### src/rtl/hisse_alim_yurutucu.sv
// hisse_alim_yurutucu: divides the balance by the unit price, issues a buy order and debits the balance on handshake; optional KOMISYON_EN
module hisse_alim_yurutucu #(
    parameter int NO_W     = 10,
    parameter int FIYAT_W  = 32,
    parameter int BAKIYE_W = 64,
    parameter int KOMISYON = 0
) (
    input  logic                clk,
    input  logic                rst,
    input  logic                bakiye_yukle,
    input  logic [BAKIYE_W-1:0] bakiye_giris,
    input  logic                karar_gecerli,
    output logic                karar_hazir,
    input  logic [NO_W-1:0]     karar_no,
    input  logic [FIYAT_W-1:0]  birim_fiyat,
    output logic                emir_gecerli,
    input  logic                emir_hazir,
    output logic [NO_W-1:0]     emir_hisse_no,
    output logic [BAKIYE_W-1:0] emir_adet,
    output logic [BAKIYE_W-1:0] emir_tutar,
    output logic [BAKIYE_W-1:0] bakiye_cikis,
    output logic                mesgul,
    output logic                hata,
    output logic                yetersiz
);
    localparam int SW = $clog2(BAKIYE_W);
    typedef enum logic [1:0] {BOS, BOL, EMIR} durum_t;
    durum_t durum, durum_n;
    logic [BAKIYE_W-1:0] bakiye, bolunen, bolum, kalan;
    logic [BAKIYE_W-1:0] kullanilabilir, bolen, kaydir, kalan_n, bolum_n;
    logic [NO_W-1:0]     no_r;
    logic [FIYAT_W-1:0]  fiyat_r;
    logic [SW-1:0]       sayac;
    logic                hata_r, yetersiz_r, kabul, buyuk, son, kom_yetersiz;
`ifdef KOMISYON_EN
    // the commission is reserved up front; the division only sees what is left
    assign kullanilabilir = bakiye - BAKIYE_W'(KOMISYON);
    assign kom_yetersiz   = bakiye <= BAKIYE_W'(KOMISYON);
`else
    assign kullanilabilir = bakiye;
    assign kom_yetersiz   = 1'b0;
`endif
    assign karar_hazir = (durum == BOS) && !bakiye_yukle;
    assign kabul       = karar_gecerli && karar_hazir;
    // one restoring step: bring in the next dividend bit, subtract when it fits
    assign bolen   = {{(BAKIYE_W-FIYAT_W){1'b0}}, fiyat_r};
    assign kaydir  = {kalan[BAKIYE_W-2:0], bolum[BAKIYE_W-1]};
    assign buyuk   = kaydir >= bolen;
    assign kalan_n = buyuk ? kaydir - bolen : kaydir;
    assign bolum_n = {bolum[BAKIYE_W-2:0], buyuk};
    assign son     = sayac == SW'(BAKIYE_W - 1);
    assign emir_gecerli  = durum == EMIR;
    assign emir_hisse_no = emir_gecerli ? no_r : '0;
    assign emir_adet     = emir_gecerli ? bolum : '0;
    assign emir_tutar    = emir_gecerli ? bolunen - kalan : '0;
    assign bakiye_cikis  = bakiye;
    assign mesgul        = durum != BOS;
    assign hata          = hata_r;
    assign yetersiz      = yetersiz_r;
    // state register
    always_ff @(posedge clk) begin
        if (rst) durum <= BOS;
        else     durum <= durum_n;
    end
    // next state: start dividing on a usable decision, order only when shares are affordable
    always_comb begin
        durum_n = durum;
        case (durum)
            BOS:     durum_n = (kabul && birim_fiyat != '0 && !kom_yetersiz) ? BOL : BOS;
            BOL:     durum_n = son ? (bolum_n != '0 ? EMIR : BOS) : BOL;
            EMIR:    durum_n = emir_hazir ? BOS : EMIR;
            default: durum_n = BOS;
        endcase
    end
    // balance, latched decision, divider datapath and status pulses
    always_ff @(posedge clk) begin
        if (rst) begin
            bakiye      <= '0;
            bolunen     <= '0;
            bolum       <= '0;
            kalan       <= '0;
            no_r        <= '0;
            fiyat_r     <= '0;
            sayac       <= '0;
            hata_r      <= 1'b0;
            yetersiz_r  <= 1'b0;
        end else begin
            hata_r     <= kabul && birim_fiyat == '0;
            yetersiz_r <= (kabul && birim_fiyat != '0 && kom_yetersiz) ||
                          (durum == BOL && son && bolum_n == '0);
            if (durum == BOS && bakiye_yukle) bakiye <= bakiye_giris;
            if (kabul) begin
                no_r    <= karar_no;
                fiyat_r <= birim_fiyat;
                bolunen <= kullanilabilir;
                bolum   <= kullanilabilir;
                kalan   <= '0;
                sayac   <= '0;
            end
            if (durum == BOL) begin
                bolum <= bolum_n;
                kalan <= kalan_n;
                sayac <= sayac + 1'b1;
            end
            if (durum == EMIR && emir_hazir) bakiye <= kalan;
        end
    end
endmodule
### config.mk
export PLATFORM = asap7
export DESIGN_NAME = hisse_alim_yurutucu
export DESIGN_NICKNAME = d
export VERILOG_FILES = /design/src/rtl/hisse_alim_yurutucu.sv
export SDC_FILE = /design/constraint.sdc
export NUM_CORES = 1
export LEC_CHECK = 0
export CELL_PAD_IN_SITES_DETAIL_PLACEMENT = 1
export CELL_PAD_IN_SITES_GLOBAL_PLACEMENT = 2
export CORE_UTILIZATION = 45
export CORNER = BC
export CTS_BUF_LIST = BUFx16f_ASAP7_75t_R
export DETAILED_ROUTE_END_ITERATION = 8
export DONT_BUFFER_PORTS = 1
export MAX_ROUTING_LAYER = M5
export PLACE_DENSITY_LB_ADDON = 0.1
export REMOVE_ABC_BUFFERS = 1
export SYNTH_ARGS = -nofsm -noshare
export SYNTH_HDL_FRONTEND = slang
export SYNTH_SLANG_ARGS = --single-unit
### constraint.sdc
# times in ps, capacitances in fF
create_clock -name clk -period 628 [get_ports clk]
set_input_delay 94.2 -clock clk [delete_from_list [all_inputs] [get_ports clk]]
set_output_delay 94.2 -clock clk [all_outputs]
set_load 3 [all_outputs]
==> flow_metrics.py, run 1 <==
metrics = {
    "outcome": {
        "status": "finished, final reports clean",
    },
    "place": {
        "post-place-ws_ps": 104,
        "dp_cells": 2803,
        "routabilityCongestion": 0.707,
        "port_buffers": 0,
        "place_hpwl_um": 8110,
    },
    "cts": {
        "path_clk_slew_ps": 13,
        "cts_buffers": 19,
        "cts_root_buf": "BUFx16f",
        "cts_tree": "built",
        "clockBufferDepth": 3,
        "clock_sinks": 308,
        "htreeDepth": 1,
        "clkLatencyLatePin_ps": 63,
    },
    "floorplanning": {
        "core_sq_um": 747,
        "start_util_pct": 45.4,
        "pin_count": 318,
        "dieArea_sq_um": 867,
        "row_count": 101,
        "die_h_um": 29.4,
        "die_w_um": 29.4,
    },
    "timing": {
        "finalCritPeriodShare_pct": 92.6,
        "setup_viol": 0,
        "rsz0062_at_grt": "no",
        "slew_headroom_pct": 13.4,
        "tightestPinTransition_ps": 277,
        "finalMaxSlewViolations": 0,
        "fin_crit_ps": 582,
        "clock.fmax_mhz": 1720,
        "hold_viol": 0,
        "worst_slack_ps": 46.5,
        "fin_skew_ps": 8.87,
    },
    "global_route": {
        "grt_pass1_wl_um": 15000,
        "overflow": 0,
        "track_usage_pct": 18.4,
        "grt_pass1_vias": 23200,
        "grt_max_degree": 159,
    },
    "route": {
        "first_pass_iters": 5,
        "via_per_inst": 9.10,
        "ant_nets": 0,
        "num_vias": 25800,
        "wire_per_inst_um": 3.78,
        "initialDrtViolationCount": 675,
        "drc": 0,
        "finalWirelength_um": 10700,
    },
    "finish": {
        "diodes": 0,
        "syn2layout_area_growth_pct": 0.680,
        "nets": 2687,
        "fin_cells": 2838,
        "ff_latch_area_sq_um": 89.8,
        "fillerInstances": 4809,
        "multiInputGateArea_sq_um": 223,
        "drive_above_1_share_pct": 37.8,
    },
    "power_and_ir_drop": {
        "internal_power_uw": 3520,
        "p_switching_uw": 2490,
        "comb_power_share_pct": 71.1,
        "clkPwrFrac_pct": 10.0,
        "p_seq_share_pct": 18.8,
        "ir_worst_vdd_v": 0.00564,
        "p_per_area_nw_per_um2": 17600,
        "switching_share_pct": 41.5,
        "cellLeakagePower_uw": 0.225,
    },
    "flow_run": {
        "max_cap_violations": 0,
    },
    "setup_path": {
        "critPathCaptureType": "primary output",
        "worstPathMaxFanout": 62,
        "crit_start": "durum[1]",
        "path_class": "reg -> out",
        "setup.worst_path.start_class": "flop",
        "arrival_ps": 487,
        "crit_required_ps": 534,
        "r2r-start": "durum[1]",
    },
    "yosys": {
        "synth_cell_types": 51,
        "ys.flop_type": "DFFHQNx1",
        "async_flop_share_pct": 0,
        "synth_area_sq_um": 339,
        "syn_avg_cell_area_sq_um": 0.124,
        "synthCells": 2730,
        "synth-seq-cells": 308,
        "seq_area_frac_synth_pct": 26.5,
        "yosysWarnings": 1,
    },
    "worst_hold_path": {
        "hp-start": "rst",
        "hp-class": "in -> reg",
    },
}
[cell usage after synthesis, drive strengths merged (5+ instances only)]
| master | count | area (sq um) |
|---|---|---|
| OA22 | 15 | 2.19 |
| AO32 | 58 | 6.77 |
| AO211 | 5 | 1.17 |
| AND2 | 309 | 27.1 |
| AO221 | 99 | 14.5 |
| OAI22 | 50 | 7.29 |
| BUF | 199 | 15.8 |
| OA31 | 10 | 2.19 |
| OR4 | 9 | 0.919 |
| XNOR2 | 172 | 28.0 |
| AOI21 | 36 | 4.20 |
| DFFHQN | 308 | 89.8 |
| AO21 | 155 | 13.6 |
| OR2 | 51 | 4.55 |
| AOI211 | 68 | 11.9 |
| OR3 | 37 | 3.24 |
| NAND2 | 109 | 9.54 |
| XOR2 | 58 | 9.30 |
| AND5 | 20 | 2.33 |
| AO22 | 11 | 1.44 |
| OA211 | 108 | 12.6 |
| MAJ | 46 | 6.04 |
| AND4 | 42 | 4.29 |
| OAI21 | 12 | 1.40 |
| OA21 | 155 | 15.8 |
| AND3 | 161 | 14.1 |
| INV | 245 | 10.8 |
| NOR2 | 159 | 14.0 |
[power by group through the flow]
| stage | Clock [uW] | Sequential, uW | Combinational (uW) |
|---|---|---|---|
| 2_1_floorplan | 0 | 1100 | 3770 |
| 3_5_place_dp | 0 | 1150 | 4230 |
| 4_1_cts | 605 | 1130 | 4240 |
| 5_1_grt | 627 | 1140 | 4400 |
| 6_report | 603 | 1130 | 4270 |
| 3_3_place_gp | 0 | 1150 | 4210 |
[routing by layer]
layer  up-vias  GRT usage, %  wire [um]
M1        9218             -          -
M2       14700          32.9       4120
M3        1665          29.3       5190
M4         295          3.47       1040
M5           0          2.78        368
M6           0             -          0
M7           -             -          0
[flip-flops by register name, summed over array words and instances, names as in the netlist]
signal        cells
bakiye_cikis     64
bolum            64
bolunen          64
kalan            64
fiyat_r          32
no_r             10
sayac             6
durum             2
hata              1
yetersiz          1
[worst max-delay path: stages, from the launching register on]
cell,delay (ps)
DFFHQNx1,85
INVx1,48
NAND2x2,53
INVx3,41
BUFx6f,45
AND2x2,46
[through the flow]
stage	utilization (%)	instance area [sq um]	setup TNS, ps	power [uW]	hold slack, ps
4_1_cts	45.6	340	0	5970	31.4
2_1_floorplan	-	323	-79204	4870	37.0
3_5_place_dp	44.6	333	0	5380	38.7
5_1_grt	45.7	341	0	6170	24.2
3_3_place_gp	44.6	333	0	5350	38.6
6_report	45.7	341	0	6010	27.6
[final timing paths]
| kind | to | slack, ps | cells after the start |
|---|---|---|---|
| setup / recovery | emir_tutar[16] | 46 | 5 |
| hold / removal | bolum[29] | 28 | 1 |
| hold reg to reg | kalan[63] | 39 | 1 |
| setup reg to reg | bakiye_cikis[19] | 179 | 6 |
[kinds of logic after synthesis]
logic type | synth area share (%)
buffers and inverters | 7.83
AOI/OAI and AO/OA | 28.8
and+or+nand+nor | 23.9
DFF | 26.5
adders and majority gates | 1.90
xor gates and xnor gates | 11.0
[cells in the final DEF (no fill, tap or decap), drive strengths merged, types with 50 or more instances in the layout]
| cell type | instances |
|---|---|
| AO221 | 99 |
| OA21 | 155 |
| NAND2 | 110 |
| OR2 | 51 |
| AO32 | 58 |
| AO21 | 155 |
| OAI22 | 50 |
| INV | 256 |
| XOR2 | 58 |
| DFFHQN | 308 |
| XNOR2 | 172 |
| AND3 | 161 |
| AND2 | 309 |
| NOR2 | 159 |
| AOI211 | 68 |
| OA211 | 108 |
[timing repair]
item	in CTS	in global routing
endpoints found under the setup margin	0	23
gates resized for setup	0	1
hold endpoints to repair	0	0
hold buffers	0	0
setup buffers	0	0
[area by class of cell]
| type | instances | area share, % |
|---|---|---|
| sequential | 308 | 26.3 |
| clock buffer | 21 | 1.97 |
| timing repair buffer | 21 | 0.812 |
| tap | 253 | 2.16 |
| multi-input combinational | 1979 | 65.3 |
| clock inverter | 11 | 0.214 |
| inverter | 245 | 3.17 |
No activity file was read; power rests on OpenSTA's default activity.
==> run 2: changes to the inputs <==
--- a/config.mk
+++ b/config.mk
@@ -14,7 +14,6 @@
 export DONT_BUFFER_PORTS = 1
 export MAX_ROUTING_LAYER = M5
 export PLACE_DENSITY_LB_ADDON = 0.1
-export REMOVE_ABC_BUFFERS = 1
 export SYNTH_ARGS = -nofsm -noshare
 export SYNTH_HDL_FRONTEND = slang
 export SYNTH_SLANG_ARGS = --single-unit
==> flow_metrics.py, run 2 (synthesis results as in run 1) <==
metrics = {
    "outcome": {
        "status": "finished, final reports clean",
    },
    "timing": {
        "setup_viol": 0,
        "tightestPinTransition_ps": 312,
        "fin_crit_ps": 525,
        "setup_tns_ps": 0,
        "rsz0062_at_grt": "no",
        "finalCritPeriodShare_pct": 83.6,
        "slew_headroom_pct": 2.60,
        "worst_slack_ps": 103,
        "fin_skew_ps": 9.05,
        "finalMaxSlewViolations": 0,
        "clock.fmax_mhz": 1900,
        "hold_viol": 0,
        "hold_ws_ps": 38.0,
    },
    "setup_path": {
        "crit_top_cell": "AO21x1",
        "critPathCaptureType": "primary output",
        "critical_path.cell_chain": "INVx1 -> AND2x2 -> FAx1 -> AO21x1 -> AO211x2 -> AO32x1 -> AO221x1 -> AO21x1 -> AND3x1 -> AO21x1 -> AO21x1 -> XOR2x2 -> AND2x2",
        "arrival_ps": 431,
        "path_class": "reg -> out",
        "setup.worst_path.start_class": "flop",
        "crit_required_ps": 534,
        "slowest_delay_ps": 51,
        "worstPathMaxFanout": 7,
        "critPathSlowestCell": "DFFHQNx1",
    },
    "flow_run": {
        "max_cap_violations": 0,
    },
    "finish": {
        "fillerInstances": 4757,
        "nets": 2680,
        "diodes": 0,
        "layout_common_cells": "AND2x2, DFFHQNx1, INVx1",
        "drive_above_1_share_pct": 37.8,
        "syn2layout_area_growth_pct": 0.615,
    },
    "cts": {
        "htreeDepth": 1,
        "postCtsHoldBufs": 0,
        "clockBufferDepth": 3,
        "cts_tree": "built",
        "postCtsSetupBuffers": 0,
        "clock_sinks": 308,
        "cts_root_buf": "BUFx16f",
        "cts_buffers": 20,
        "path_clk_slew_ps": 15,
        "clkLatencyLatePin_ps": 63,
        "cts-resized-gates": 0,
    },
    "floorplanning": {
        "die_w_um": 29.4,
        "die_h_um": 29.4,
        "start_util_pct": 45.4,
        "core_sq_um": 747,
        "row_count": 101,
        "dieArea_sq_um": 867,
        "pin_count": 318,
    },
    "route": {
        "drc": 0,
        "wl_m3_um": 5610,
        "first_pass_iters": 4,
        "initialDrtViolationCount": 668,
        "wire_per_inst_um": 3.77,
        "via_per_inst": 9.04,
        "route.m4.wl_um": 795,
        "num_vias": 25600,
        "ant_nets": 0,
        "finalWirelength_um": 10700,
        "routed.top_layer": "M5",
        "drt-m2-wl_um": 3900,
    },
    "place": {
        "port_buffers": 0,
        "routabilityCongestion": 0.672,
        "place_hpwl_um": 8300,
        "post-place-ws_ps": 170,
    },
    "power_and_ir_drop": {
        "p_switching_uw": 2470,
        "p_seq_share_pct": 18.8,
        "internal_power_uw": 3530,
        "switching_share_pct": 41.2,
        "ir_worst_vdd_v": 0.00738,
        "clkPwrFrac_pct": 10.7,
        "p_per_area_nw_per_um2": 17600,
        "cellLeakagePower_uw": 0.224,
        "comb_power_share_pct": 70.5,
    },
    "global_route": {
        "overflow": 0,
        "grt_pass1_vias": 23200,
        "grt_pass1_wl_um": 15000,
        "track_usage_pct": 18.5,
        "grt_max_degree": 159,
    },
    "yosys": {
        "synth_fp_nets": 2843,
    },
    "worst_hold_path": {
        "hp-class": "in -> reg",
    },
}
-- run 2: cell count changes in the layout (fill, tap and decap cells not counted), moves of 2 or more --
cell,before,now
CKINVDCx12,0,2
INVx1,244,241
INVx2,7,12
BUFx3,13,9
-- run 2: worst paths after layout --
path                         start          endpoint  slack [ps]  depth (start not counted)
setup / recovery          kalan[0]    emir_tutar[56]         103                         13
hold / removal         karar_no[6]           no_r[6]          38                          1
setup reg to reg          durum[1]       fiyat_r[21]         174                          8
hold reg to reg   bakiye_cikis[43]  bakiye_cikis[43]          39                          1
-- run 2: critical path: cells and delay by family (launching register included) --
family          cells  cell delay, ps
buf+inv             1              28
xor+xnor            1              24
flops               1              51
simple gates        3              73
compound gates      7             165
fa+ha+maj           1              23
-- run 2: metrics by stage --
step | power [uW] | util (%) | instances | cell area, sq um
2_1_floorplan | 4960 | - | 2730 | 339
3_3_place_gp | 5330 | 44.5 | 2798 | 332
3_5_place_dp | 5350 | 44.5 | 2798 | 332
4_1_cts | 5980 | 45.7 | 2834 | 341
5_1_grt | 6170 | 45.7 | 2834 | 341
6_report | 6010 | 45.7 | 2834 | 341
-- run 2: cell type report --
class	count	area (sq um)	share of cell area (%)
tap	253	7.38	2.16
clock inverter	14	1.56	0.458
sequential	308	89.8	26.3
timing repair buffer	14	1.52	0.445
clock buffer	22	7.06	2.07
multi-input combinational	1978	223	65.3
inverter	245	10.8	3.17
-- run 2: routing by layer --
layer  vias up  track usage, %
M5           0            2.77
M2       14800            30.2
M7           -               -
M4         254            3.18
M3        1375            32.1
M1        9204               -
M6           0               -
-- run 2: power by group through the flow --
stage          logic, uW  registers (uW)  clock network, uW
2_1_floorplan       3970             992                  0
3_3_place_gp        4180            1150                  0
3_5_place_dp        4200            1150                  0
4_1_cts             4210            1130                645
5_1_grt             4360            1140                666
6_report            4240            1130                645
